--- src/rtl/multicycle_controller.sv ---
// Control unit for the multicycle MIPS core: Moore main FSM sequencing the
// shared-ALU datapath, plus a combinational ALU decoder.
module multicycle_controller (
  input  logic       clk,
  input  logic       reset,
  input  logic [5:0] op,
  input  logic [5:0] funct,
  input  logic       zero,
  output logic       pcen,
  output logic       irwrite,
  output logic       regwrite,
  output logic       memwrite,
  output logic       alusrca,
  output logic       iord,
  output logic       memtoreg,
  output logic       regdst,
  output logic [1:0] alusrcb,
  output logic [1:0] pcsrc,
  output logic [2:0] alucontrol,
  output logic [3:0] state
);

  localparam int unsigned STATE_W = 4;
  localparam int unsigned OP_W    = 6;
  localparam int unsigned ALUOP_W = 2;
  localparam int unsigned ALUC_W  = 3;

  localparam logic [STATE_W-1:0] S_FETCH   = 4'd0;
  localparam logic [STATE_W-1:0] S_DECODE  = 4'd1;
  localparam logic [STATE_W-1:0] S_MEMADR  = 4'd2;
  localparam logic [STATE_W-1:0] S_MEMRD   = 4'd3;
  localparam logic [STATE_W-1:0] S_MEMWB   = 4'd4;
  localparam logic [STATE_W-1:0] S_MEMWR   = 4'd5;
  localparam logic [STATE_W-1:0] S_RTYPEEX = 4'd6;
  localparam logic [STATE_W-1:0] S_RTYPEWB = 4'd7;
  localparam logic [STATE_W-1:0] S_BEQEX   = 4'd8;
  localparam logic [STATE_W-1:0] S_ADDIEX  = 4'd9;
  localparam logic [STATE_W-1:0] S_ADDIWB  = 4'd10;
  localparam logic [STATE_W-1:0] S_JEX     = 4'd11;

  localparam logic [OP_W-1:0] OP_LW    = 6'b100011;
  localparam logic [OP_W-1:0] OP_SW    = 6'b101011;
  localparam logic [OP_W-1:0] OP_RTYPE = 6'b000000;
  localparam logic [OP_W-1:0] OP_BEQ   = 6'b000100;
  localparam logic [OP_W-1:0] OP_ADDI  = 6'b001000;
  localparam logic [OP_W-1:0] OP_J     = 6'b000010;

  localparam logic [ALUOP_W-1:0] ALUOP_ADD   = 2'b00;
  localparam logic [ALUOP_W-1:0] ALUOP_SUB   = 2'b01;
  localparam logic [ALUOP_W-1:0] ALUOP_FUNCT = 2'b10;

  localparam logic [ALUC_W-1:0] ALU_AND = 3'b000;
  localparam logic [ALUC_W-1:0] ALU_OR  = 3'b001;
  localparam logic [ALUC_W-1:0] ALU_ADD = 3'b010;
  localparam logic [ALUC_W-1:0] ALU_SUB = 3'b110;
  localparam logic [ALUC_W-1:0] ALU_SLT = 3'b111;

  logic [STATE_W-1:0] state_q;
  logic [STATE_W-1:0] state_d;

  logic               pcwrite;
  logic               branch;
  logic [ALUOP_W-1:0] aluop;
  logic               irwrite_s;
  logic               regwrite_s;
  logic               memwrite_s;

  // State register; reset lands in FETCH so the first released edge fetches.
  always_ff @(posedge clk or negedge reset) begin
    if (!reset) begin
      state_q <= S_FETCH;
    end else begin
      state_q <= state_d;
    end
  end

  // Next-state logic; illegal encodings and unknown opcodes fall back to FETCH.
  always_comb begin
    state_d = S_FETCH;
    case (state_q)
      S_FETCH:  state_d = S_DECODE;
      S_DECODE: begin
        case (op)
          OP_LW, OP_SW: state_d = S_MEMADR;
          OP_RTYPE:     state_d = S_RTYPEEX;
          OP_BEQ:       state_d = S_BEQEX;
          OP_ADDI:      state_d = S_ADDIEX;
          OP_J:         state_d = S_JEX;
          default:      state_d = S_FETCH;
        endcase
      end
      S_MEMADR:  state_d = (op == OP_LW) ? S_MEMRD : S_MEMWR;
      S_MEMRD:   state_d = S_MEMWB;
      S_RTYPEEX: state_d = S_RTYPEWB;
      S_ADDIEX:  state_d = S_ADDIWB;
      default:   state_d = S_FETCH;
    endcase
  end

  // Moore output decode of the current state.
  always_comb begin
    pcwrite    = 1'b0;
    branch     = 1'b0;
    aluop      = ALUOP_ADD;
    irwrite_s  = 1'b0;
    regwrite_s = 1'b0;
    memwrite_s = 1'b0;
    alusrca    = 1'b0;
    iord       = 1'b0;
    memtoreg   = 1'b0;
    regdst     = 1'b0;
    alusrcb    = 2'b00;
    pcsrc      = 2'b00;
    case (state_q)
      S_FETCH: begin
        irwrite_s = 1'b1;
        pcwrite   = 1'b1;
        alusrcb   = 2'b01;
      end
      S_DECODE: begin
        alusrcb = 2'b11;
      end
      S_MEMADR, S_ADDIEX: begin
        alusrca = 1'b1;
        alusrcb = 2'b10;
      end
      S_MEMRD: begin
        iord = 1'b1;
      end
      S_MEMWR: begin
        iord       = 1'b1;
        memwrite_s = 1'b1;
      end
      S_MEMWB: begin
        memtoreg   = 1'b1;
        regwrite_s = 1'b1;
      end
      S_RTYPEEX: begin
        alusrca = 1'b1;
        aluop   = ALUOP_FUNCT;
      end
      S_RTYPEWB: begin
        regdst     = 1'b1;
        regwrite_s = 1'b1;
      end
      S_ADDIWB: begin
        regwrite_s = 1'b1;
      end
      S_BEQEX: begin
        alusrca = 1'b1;
        aluop   = ALUOP_SUB;
        pcsrc   = 2'b01;
        branch  = 1'b1;
      end
      S_JEX: begin
        pcsrc   = 2'b10;
        pcwrite = 1'b1;
      end
      default: begin
        alusrcb = 2'b00;
      end
    endcase
  end

  // ALU decoder; unrecognised funct codes fall back to add.
  always_comb begin
    alucontrol = ALU_ADD;
    case (aluop)
      ALUOP_ADD: alucontrol = ALU_ADD;
      ALUOP_SUB: alucontrol = ALU_SUB;
      ALUOP_FUNCT: begin
        case (funct)
          6'b100000: alucontrol = ALU_ADD;
          6'b100010: alucontrol = ALU_SUB;
          6'b100100: alucontrol = ALU_AND;
          6'b100101: alucontrol = ALU_OR;
          6'b101010: alucontrol = ALU_SLT;
          default:   alucontrol = ALU_ADD;
        endcase
      end
      default: alucontrol = ALU_ADD;
    endcase
  end

  // Write enables are held off for the whole time reset is low.
  assign pcen     = (pcwrite | (branch & zero)) & reset;
  assign irwrite  = irwrite_s & reset;
  assign regwrite = regwrite_s & reset;
  assign memwrite = memwrite_s & reset;
  assign state    = state_q;

endmodule
--- config.mk ---
export PLATFORM = ihp-sg13g2
export DESIGN_NAME = multicycle_controller
export DESIGN_NICKNAME = d
export VERILOG_FILES = /design/src/rtl/multicycle_controller.sv
export SDC_FILE = /design/constraint.sdc
export NUM_CORES = 1
export LEC_CHECK = 0
export BUFFER_PORTS_ARGS = -buffer_cell sg13g2_buf_2
export CAP_MARGIN = 20
export CORE_AREA = 20 20 83 86
export CTS_CLUSTER_SIZE = 8
export DETAILED_ROUTE_END_ITERATION = 10
export DIE_AREA = 0 0 103 106
export RECOVER_POWER = 50
export REMOVE_ABC_BUFFERS = 1
export SLEW_MARGIN = 20
export SYNTH_ARGS = -nofsm -noshare
export SYNTH_HDL_FRONTEND = slang
export SYNTH_SLANG_ARGS = --single-unit
export TNS_END_PERCENT = 20
--- constraint.sdc ---
create_clock -name clk -period 1.2 [get_ports clk]
set_input_delay 0.24 -clock clk [delete_from_list [all_inputs] [get_ports clk]]
set_output_delay 0.24 -clock clk [all_outputs]
set_load 0.02 [all_outputs]
======== After elaboration in Yosys (flattened, before gate mapping) ========
Cells that the tools add are included.
word-level totals
  register bits after elaboration ......... 4
  bits in latches ......................... 0
  bits in writable memories ............... 0
  ROM bits ................................ 0
  input port bits ......................... 15
  output and inout bits ................... 19
  word-level logic and storage cells ...... 54
  memories ................................ 0
operators by class
  $add $sub $neg .......................... 0
  $mul .................................... 0
  div/mod/pow operators ................... 0
  $lt $le $gt $ge ......................... 0
  equal/unequal tests ..................... 22
  shifts and indexed selects .............. 0
  multiplexer cells ....................... 17
  bitwise gates (word level) .............. 6
  reductions and logical operators ........ 8
operators by type and width
  operator                                                               number
  6-bit equality test, second input constant                             6
  4-bit one-hot mux with 6 select lines                                  1
  4-bit one-hot mux with 5 select lines                                  1
  4-bit by 3-bit equality test with 1-bit output, second input constant  4
  4-bit equality test, second input constant                             4
  3-bit one-hot mux with 4 select lines                                  1
  1-bit two-way mux                                                      9
  4-bit by 2-bit equality test with 1-bit output, second input constant  2
  2-bit one-hot mux with 2 select lines                                  2
  2-bit OR reduction                                                     4
  6-bit by 2-bit equality test with 1-bit output, second input constant  1
  6-bit by 3-bit equality test with 1-bit output, second input constant  1
  6-bit by 4-bit equality test with 1-bit output, second input constant  1
  6-bit zero test                                                        1
  2-bit one-hot mux with 3 select lines                                  1
  3-bit one-hot mux with 2 select lines                                  1
  1-bit AND                                                              5
  4-bit by 1-bit equality test with 1-bit output, second input constant  1
  4-bit zero test                                                        1
  4-bit OR reduction                                                     1
  3-bit two-way mux                                                      1
  3-bit OR reduction                                                     1
  2-bit by 1-bit equality test with 1-bit output, second input constant  1
  2-bit equality test, second input constant                             1
  1-bit bitwise OR                                                       1

======== Logic depth before layout (Yosys ltp) ========
Gate-level depths: netlist of run 1.
  depth after elaboration ................. 5
  gate-level depth with buffers ........... 5
  depth with buffers taken out ............ 4

======== Worst setup path before layout of run 1 ========
Ideal clock, no wire load.
  path type ............................... flip-flop to output port
  from .................................... register state_q[2] (netlist: state[2])
  to ...................................... output irwrite
  data arrival time ....................... 0.876 ns
  data required time ...................... 0.960 ns
  slack ................................... 0.084 ns
  cell stages (with the launch flop) ...... 4
  buffers on the path ..................... 1
  cells stage by stage .................... dfrbpq_1 > buf_2 > nor3_1 > and2_1
on the way
  word-level cells in the longest chain between the ends .. 3
ends and longest elaborated chain
  element                 RTL line  RTL
  start, declared         58        logic [STATE_W-1:0] state_q;
  start signal, assigned  73        state_q <= state_d;
  4-bit zero test         114       case (state_q)
  1-bit two-way mux       114
  1-bit AND               187       assign irwrite = irwrite_s & reset;
  end, declared           10        output logic irwrite,
Every way passes these cells.

======== Worst setup path in the final report of run 1 ========
  from .................................... register state_q[3] (netlist: state[3])
  to ...................................... output alucontrol[2]
on the way
  word-level cells in the longest chain between the ends .. 4
  elaborated cells between the ends (all ways) .. 6
  classes of those cells .................. 4 x eq/ne; 2 x mux
ends and longest elaborated chain
  element                                                                                       RTL line  RTL
  4-bit equality test / 4-bit by 3-bit equality test with 1-bit output (equally long branches)  114
  2-bit one-hot mux with 2 select lines *                                                       114
  2-bit equality test / 2-bit by 1-bit equality test with 1-bit output (equally long branches)  168       case (aluop)
  3-bit one-hot mux with 2 select lines *                                                       168
  end, declared                                                                                 19        output logic [2:0] alucontrol,
Mark *: on every way between the ends. The rest lies on a longest branch, timed or not.

==> impl_metrics.tcl, run 1 <==
set metrics [dict create \
    drive_above_1_share 0.3860 \
    start_kind "flop" \
    antenna_cells 0 \
    first_pass_iters 2 \
    ys_seq_area_frac 0.2245 \
    drc_errors 0 \
    final_common_cell "buf_2" \
    largest_reg_flops 4 \
    max_freq_mhz 875.2 \
    nets 131 \
    via_per_inst 5.500 \
    synthCells 73 \
    slew_headroom 0.9062 \
    fin_crit_sh 0.9522 \
    p_per_area_nw_per_um2 582.1 \
    routed_wl_mm 2.727 \
    cp_top_family "simple AND/OR/NAND/NOR gates" \
    min_path_type "input pin to flop" \
    track_usage 0.03487 \
    ys_types 24 \
    slew_viol_final 0 \
    tap-cell-count 0 \
    worstPathRequired_ns 0.96 \
    outcome "finished clean" \
    min_to "state[3]" \
    grt_first_pass_wirelength_mm 4.111 \
    crit_path_top_delay_cell "dfrbpq_2" \
    via_count 627 \
    timing.final.crit_period_ns 1.143 \
    dp_hpwl_mm 2.293 \
    yosys.area.top_type_share 0.2245 \
    setup_tns_ns 0 \
    ioPinCount 34 \
    drtIter0Drc 43 \
    cts-hold-fix-buffers 0 \
    fillers 269 \
    wl_metal4_um 17 \
    peakVddDrop_uv 6195 \
    avgSynthCellArea_um2 11.96 \
    drv_fanout 0 \
    final_cell_mix "35 x buf_2, 9 x buf_1, 7 x nor2_1" \
    ys_seq_elements 4 \
    crit_path_max_incr_delay_ns 0.24 \
    r2r_start "state[2]" \
    rsz0062_at_grt "true" \
    finalClockSkew_ns 0.005007 \
    crit_buf_inv 2 \
    ant_nets 0 \
    multiInputGateArea_um2 627.8 \
    cts.reportedPaths.clkPinSlew_ns 0.03 \
    core_um2 3774 \
    clk_path_buf_depth 2 \
    port_buffers 33 \
    critical_path_class "flop to output port" \
    gr-total-overflow 0 \
    reg2reg_to "state[1]" \
    grt_max_degree 9 \
    die_h_um 106 \
    worstMarginPinSlew_ns 0.2351 \
    antenna_found_initial 0 \
    min_from "op[0]" \
    end_kind "output port" \
    wl_per_cell_um 23.92 \
    p_total_uw 719.3 \
    clk_latency_ns 0.14 \
    cts_buffers 3 \
    synthToLayoutAreaGrowth_pct 41.58 \
    power.leakage_nw 163.4 \
    synth.area.top_cells "dfrbpq_1 22%, nor2_1 6.7%, nand2b_1 6.2%" \
    reg2regPathDepth 5 \
    netlist_area_um2 872.7 \
    cts-htree-levels 1 \
    drv_cap 0 \
    hold_viol 0 \
    wl_metal2_mm 1.194 \
    num_rows 16 \
    initial_core_util 0.2312 \
    rrSetupSlack_ns 0.36 \
    die_area_um2 10920 \
    cp_max_fo 8 \
    first_global_vias 647 \
    die_x_um 103 \
    numClockSinks 4 \
    wl_metal3_mm 1.515 \
    tritoncts "done" \
    cp.arrival_ns 0.90 \
    worstPathCellList "inv_2, nor2_1, and2_1, nand2b_1, buf_2" \
    place_congestion 0.5830 \
    setup_viol 0 \
    hold_depth 3 \
    seqCellArea_um2 201.4 \
    synth.largest_area_cell "dfrbpq_1" \
    yosys_warnings 1 \
    cts-root-buf "buf_2" \
]
==> layer usage <==
metal | up-vias | track usage | part of all wire
Metal1 | 334 | - | -
Metal2 | 287 | 0.07080 | 0.44
Metal3 | 6 | 0.06847 | 0.56
Metal4 | 0 | 0 | 0.0062
Metal5 | - | 0 | 0
==> metrics by stage <==
step	utilization	setup WS [ns]	area, um2	hold slack [ns]	std cells
2_1_floorplan	-	0.1034	831.0	0.3370	70
3_3_place_gp	0.3072	0.1231	1159	0.4313	107
3_5_place_dp	0.3072	0.08708	1159	0.4601	107
4_1_cts	0.3163	0.009654	1194	0.3397	110
5_1_grt	0.3274	-0.04127	1236	0.3479	114
6_report	0.3274	0.05739	1236	0.3493	114
==> tightest hold or removal path, delay by kind of cell <==
kind,cells,cell delay [ns]
simple gates,1,0.08
buf+inv,1,0.07
compound gates,1,0.05
==> cells in the mapped netlist (all sizes together) <==
| cell | count |
|---|---|
| nor2b | 5 |
| a21oi | 3 |
| nand2b | 6 |
| or2 | 2 |
| xor2 | 1 |
| o21ai | 4 |
| buf | 3 |
| and2 | 4 |
| nor3 | 6 |
| xnor2 | 1 |
| mux2 | 2 |
| and3 | 2 |
| inv | 4 |
| nand3 | 3 |
| dfrbpq | 4 |
| nand4 | 1 |
| a21o | 3 |
| a22oi | 1 |
| or4 | 3 |
| nand2 | 6 |
| nor4 | 1 |
| nor2 | 8 |
==> timing repair <==
action | 4_1_cts | 5_1_grt
hold endpoints to repair | 0 | 0
gates resized for setup | 3 | 5
setup endpoints to repair | 3 | 11
pin swaps | 1 | 1
setup buffers | 0 | 4
==> kinds of logic after synthesis <==
logic type / count (synthesis) / share of synthesized area
AND/OR/NAND/NOR: 47 / 0.4990
AO/OA/AOI/OAI: 11 / 0.1289
buffers and inverters: 7 / 0.07277
flip-flops: 4 / 0.2245
XOR/XNOR: 2 / 0.03327
multiplexers: 2 / 0.04158
==> worst max-delay path by stage <==
stage             start            end  slack, ns  depth (start not counted)
6_report       state[3]  alucontrol[2]       0.06                          5
5_1_grt        state[3]  alucontrol[2]      -0.04                          5
4_1_cts        state[0]  alucontrol[2]       0.01                          5
3_5_place_dp   state[3]  alucontrol[2]       0.09                          5
3_3_place_gp   state[3]  alucontrol[2]       0.12                          5
2_1_floorplan  state[2]  alucontrol[2]       0.10                          4
==> where the power goes <==
| part | internal, mW | switching [mW] | total (mW) |
|---|---|---|---|
| clock | 0.0487 | 0.0317 | 0.0805 |
| combinational | 0.159 | 0.230 | 0.389 |
| sequential | 0.223 | 0.0264 | 0.249 |
| total | 0.431 | 0.288 | 0.719 |
==> area by class of cell <==
cell class                      count  area share
Clock buffer                        3     0.02203
Timing Repair Buffer               41      0.2878
Multi-Input combinational cell     62      0.5081
Sequential cell                     4      0.1630
Inverter                            4     0.01909
(Power assumes the default switching activity.)
==> run 2: changes to the inputs <==
ABC_AREA = 1   (was unset)
==> run 2 against run 1 <==
Combinational power fell by 7.5%. Non-clock buffer count fell by 4. Clock power rose by 5.2%. Worst setup slack got worse by 0.0022 ns. Count of clock-buffer cells in the layout did not move. Via count fell by 3.3%. Clock skew fell by 0.0015 ns.
==> impl_metrics.tcl, run 2 <==
set metrics [dict create \
    wl_per_cell_um 19.65 \
    initial_core_util 0.2240 \
    ioPinCount 34 \
    num_rows 16 \
    gr-total-overflow 0 \
    seqCellArea_um2 199.6 \
    drtIter0Drc 39 \
    rsz0062_at_grt "true" \
    numClockSinks 4 \
    peakVddDrop_uv 2945 \
    p_total_uw 692.7 \
    reg2regPathDepth 8 \
    drc_errors 0 \
    grt_first_pass_wirelength_mm 3.866 \
    nets 143 \
    final_common_cell "buf_2" \
    ant_nets 0 \
    netlist_area_um2 845.5 \
    synth_flop_cell "dfrbpq_1" \
    r2r_start "state[0]" \
    cp_max_fo 5 \
    placed_cells 119 \
    synthToLayoutAreaGrowth_pct 42.92 \
    antenna_cells 0 \
    setup_viol 0 \
    drv_cap 0 \
    slew_viol_final 0 \
    end_kind "output port" \
    power.leakage_nw 159.9 \
    max_freq_mhz 873.5 \
    cts-htree-levels 1 \
    wl_metal3_mm 1.056 \
    p_per_area_nw_per_um2 573.2 \
    dp_hpwl_mm 2.104 \
    wl_metal2_mm 1.405 \
    antenna_found_initial 0 \
    final_cell_mix "33 x buf_2, 16 x nor2_1, 16 x nand2_1" \
    ys_seq_area_frac 0.2318 \
    reg2reg_to "state[1]" \
    rrSetupSlack_ns 0.34 \
    cts-hold-fix-buffers 0 \
    place_ws_ns 0.08216 \
    ys_types 16 \
    stdcell_count 126 \
    synth.area.top_cells "dfrbpq_1 23%, nor2_1 15%, nand2_1 14%" \
    yosysMostFrequentCell "nor2_1" \
    critical_path_class "flop to output port" \
    die_h_um 106 \
    multiInputGateArea_um2 569.7 \
    fillers 287 \
    hold_viol 0 \
    synth.largest_area_cell "dfrbpq_1" \
    cts.reportedPaths.clkPinSlew_ns 0.03 \
    avgSynthCellArea_um2 9.832 \
    start_kind "flop" \
    via_per_inst 4.810 \
    port_buffers 33 \
    cp.arrival_ns 0.90 \
    core_um2 3774 \
    tap-cell-count 0 \
    yosys-top-cells-count "17 x nor2_1, 16 x nand2_1, 13 x inv_1, 7 x nand2b_1" \
    worstPathRequired_ns 0.96 \
    grt_max_degree 6 \
    slew_headroom 0.9302 \
    yosys.area.top_type_share 0.2318 \
    first_global_vias 654 \
    tritoncts "done" \
    via_count 606 \
    synthCells 86 \
    routed_wl_mm 2.476 \
    ys_seq_elements 4 \
    yosys_warnings 1 \
    cts-root-buf "buf_2" \
    first_pass_iters 2 \
    finalClockSkew_ns 0.003485 \
    min_path_type "input pin to async pin" \
    timing.final.crit_period_ns 1.145 \
    largest_reg_flops 4 \
    clk_latency_ns 0.14 \
    worstMarginPinSlew_ns 0.1749 \
    drive_above_1_share 0.3492 \
    drv_fanout 0 \
    die_x_um 103 \
    fin_crit_sh 0.9540 \
    place_congestion 0.5174 \
    wl_metal4_um 14 \
    outcome "finished clean" \
    clk_path_buf_depth 2 \
    cts_buffers 3 \
    final.setup.worst_slack_ns 0.05519 \
    track_usage 0.03285 \
    die_area_um2 10920 \
]
## run 2: worst max path at each step
stage                    end      from  slack (ns)  depth (start not counted)
4_1_cts        alucontrol[0]  state[1]        0.02                          7
5_1_grt        alucontrol[2]  state[0]       -0.04                          7
2_1_floorplan           pcen  state[3]        0.05                          6
3_5_place_dp   alucontrol[0]  state[1]        0.08                          7
6_report       alucontrol[0]  state[0]        0.06                          6
3_3_place_gp   alucontrol[0]  state[1]        0.13                          7
## run 2: layer usage
layer	track usage	vias to the layer above	share of wire
Metal1	-	350	-
Metal3	0.04839	2	0.43
Metal2	0.08920	254	0.57
Metal4	0	0	0.0057
Metal5	0	-	0
## run 2: repair_timing
action / in CTS / in global routing
resized for setup: 2 / 2
endpoints found under the setup margin: 3 / 6
setup buffers: 2 / 2
pin swaps: 1 / 1
## run 2: logic make-up after synthesis
group | count (synthesis) | share of synthesized area
flip-flops | 4 | 0.2318
buffers and inverters | 15 | 0.1052
AO/OA/AOI/OAI | 9 | 0.09657
AND/OR/NAND/NOR | 58 | 0.5665
## run 2: stage by stage
step | hold WS, ns | utilization | TNS (ns) | cell area [um2]
finish | 0.3029 | 0.3202 | 0 | 1208
global route | 0.2933 | 0.3202 | -0.1355 | 1208
CTS | 0.3005 | 0.3159 | 0 | 1192
detailed placement | 0.4477 | 0.3034 | 0 | 1145
global placement | 0.4473 | 0.3034 | 0 | 1145
floorplan | 0.3370 | - | 0 | 845.5
## run 2: final cells by class
class,count,area share
clock buffer,3,0.02252
inverter,15,0.07357
multi-input combinational,67,0.4715
sequential,4,0.1652
timing repair buffer,37,0.2673
## run 2: power breakdown
| part | internal, mW | switching (mW) |
|---|---|---|
| clock | 0.0488 | 0.0358 |
| combinational | 0.145 | 0.214 |
| sequential | 0.226 | 0.0223 |
| total | 0.420 | 0.273 |
## run 2: critical path: stages (launching register included)
cell,delay (ns)
dfrbpq_1,0.21
nor2_2,0.08
nand2_2,0.07
nor2_2,0.08
nand3_1,0.10
o21ai_1,0.10
buf_2,0.12
==> run 3: changes to the inputs <==
MAX_ROUTING_LAYER = Metal4   (was unset)
==> run 3 against run 2 <==
Die area is the same. Sequential share of layout area unchanged. Maximum frequency is essentially flat. Clock skew hardly changed. Non-clock buffer count unchanged. First-iteration DRC count down 26%. Hold slack lost 0.00077 ns. Combinational power barely moved. Total power rose by 0.15%. Count of clock-buffer cells in the layout unchanged. Critical path type unchanged.
==> impl_metrics.tcl, run 3 (synthesis results as in run 2) <==
set metrics [dict create \
    tap-cell-count 0 \
    cp.arrival_ns 0.90 \
    cp_top_family "simple AND/OR/NAND/NOR gates" \
    final_cell_mix "33 x buf_2, 16 x nor2_1, 16 x nand2_1" \
    critical_path_class "flop to output port" \
    cts.reportedPaths.clkPinSlew_ns 0.03 \
    max_freq_mhz 874.0 \
    worstMarginPinSlew_ns 0.1749 \
    tritoncts "done" \
    slew_viol_final 0 \
    largest_reg_flops 4 \
    cts-root-buf "buf_2" \
    place_congestion 0.6442 \
    die_x_um 103 \
    crit_path_top_delay_cell "dfrbpq_1" \
    whs_ns 0.3021 \
    via_count 616 \
    first_pass_iters 4 \
    peakVddDrop_uv 2945 \
    hold_viol 0 \
    track_usage 0.04602 \
    final.setup.worst_slack_ns 0.05582 \
    cts_buffers 3 \
    timing.final.crit_period_ns 1.144 \
    numClockSinks 4 \
    routed_wl_mm 2.472 \
    drtIter0Drc 29 \
    nets 143 \
    rsz0062_at_grt "true" \
    synthToLayoutAreaGrowth_pct 42.92 \
    num_rows 16 \
    via_per_inst 4.889 \
    fillers 287 \
    drv_fanout 0 \
    port_buffers 33 \
    drc_errors 0 \
    p_per_area_nw_per_um2 574.1 \
    start_kind "flop" \
    cp_max_fo 5 \
    path_common_cell "nor2_2" \
    ioPinCount 34 \
    outcome "finished clean" \
    drive_above_1_share 0.3492 \
    die_h_um 106 \
    power.leakage_nw 159.9 \
    cts-htree-levels 1 \
    cts-hold-fix-buffers 0 \
    worstPathCellList "nor2_2, nand2_2, nor2_2, nand3_1, o21ai_1, buf_2" \
    design_area_um2 1208 \
    min_path_type "input pin to async pin" \
    grt_max_degree 6 \
    placed_cells 119 \
    antenna_cells 0 \
    setup_viol 0 \
    clk_latency_ns 0.14 \
    grt_first_pass_wirelength_mm 3.873 \
    wl_per_cell_um 19.62 \
    stdcell_count 126 \
    clk_path_buf_depth 2 \
    place_area_um2 1145 \
    worstPathRequired_ns 0.96 \
    end_kind "output port" \
    antenna_found_initial 0 \
    gr-total-overflow 0 \
    drv_cap 0 \
    crit_buf_inv 1 \
    setup_tns_ns 0 \
    dp_hpwl_mm 2.104 \
    place_ws_ns 0.08216 \
    core_um2 3774 \
    first_global_vias 653 \
    final_common_cell "buf_2" \
    crit_path_max_incr_delay_ns 0.21 \
    die_area_um2 10920 \
    finalClockSkew_ns 0.003496 \
    initial_core_util 0.2240 \
    ant_nets 0 \
    slew_headroom 0.9302 \
    fin_crit_sh 0.9535 \
]
run 3: cell type report:
class,count,area [um2],share of cell area
clock buffer,3,27.22,0.02252
inverter,15,88.91,0.07357
multi-input combinational,67,569.7,0.4715
sequential,4,199.6,0.1652
timing repair buffer,37,323.0,0.2673
run 3: power by group:
part	switching (mW)	internal, mW
Combinational	0.215	0.145
Clock	0.0362	0.0488
Sequential	0.0223	0.226
run 3: metal layers:
| metal | routed length, um | global-route usage |
|---|---|---|
| Metal5 | 0 | - |
| Metal2 | 1389 | 0.08874 |
| Metal3 | 1063 | 0.04839 |
| Metal4 | 20 | 0 |
run 3: final timing paths:
| path | end | slack [ns] | depth (start not counted) | start |
|---|---|---|---|---|
| worst max-delay path | alucontrol[0] | 0.06 | 6 | state[0] |
| worst min-delay path | state[1] | 0.30 | 1 | reset |
| worst max register to register | state[1] | 0.34 | 8 | state[0] |
| worst min register to register | state[0] | 0.47 | 5 | state[1] |
| max in group asynchronous | state[3] | 0.87 | 1 | reset |
| min in group clk | state[1] | 0.37 | 4 | op[0] |
run 3: through the flow:
stage	power (mW)	utilization
CTS	0.6982	0.3159
floorplan	0.4684	-
global route	0.7486	0.3202
finish	0.6937	0.3202
detailed placement	0.6089	0.3034
global placement	0.6091	0.3034
run 3: timing repair:
action	4_1_cts	5_1_grt
endpoints found under the setup margin	3	6
gates resized for setup	2	2
pin swaps	1	1
hold endpoints to repair	0	0
setup buffers	2	2
gates cloned	0	0
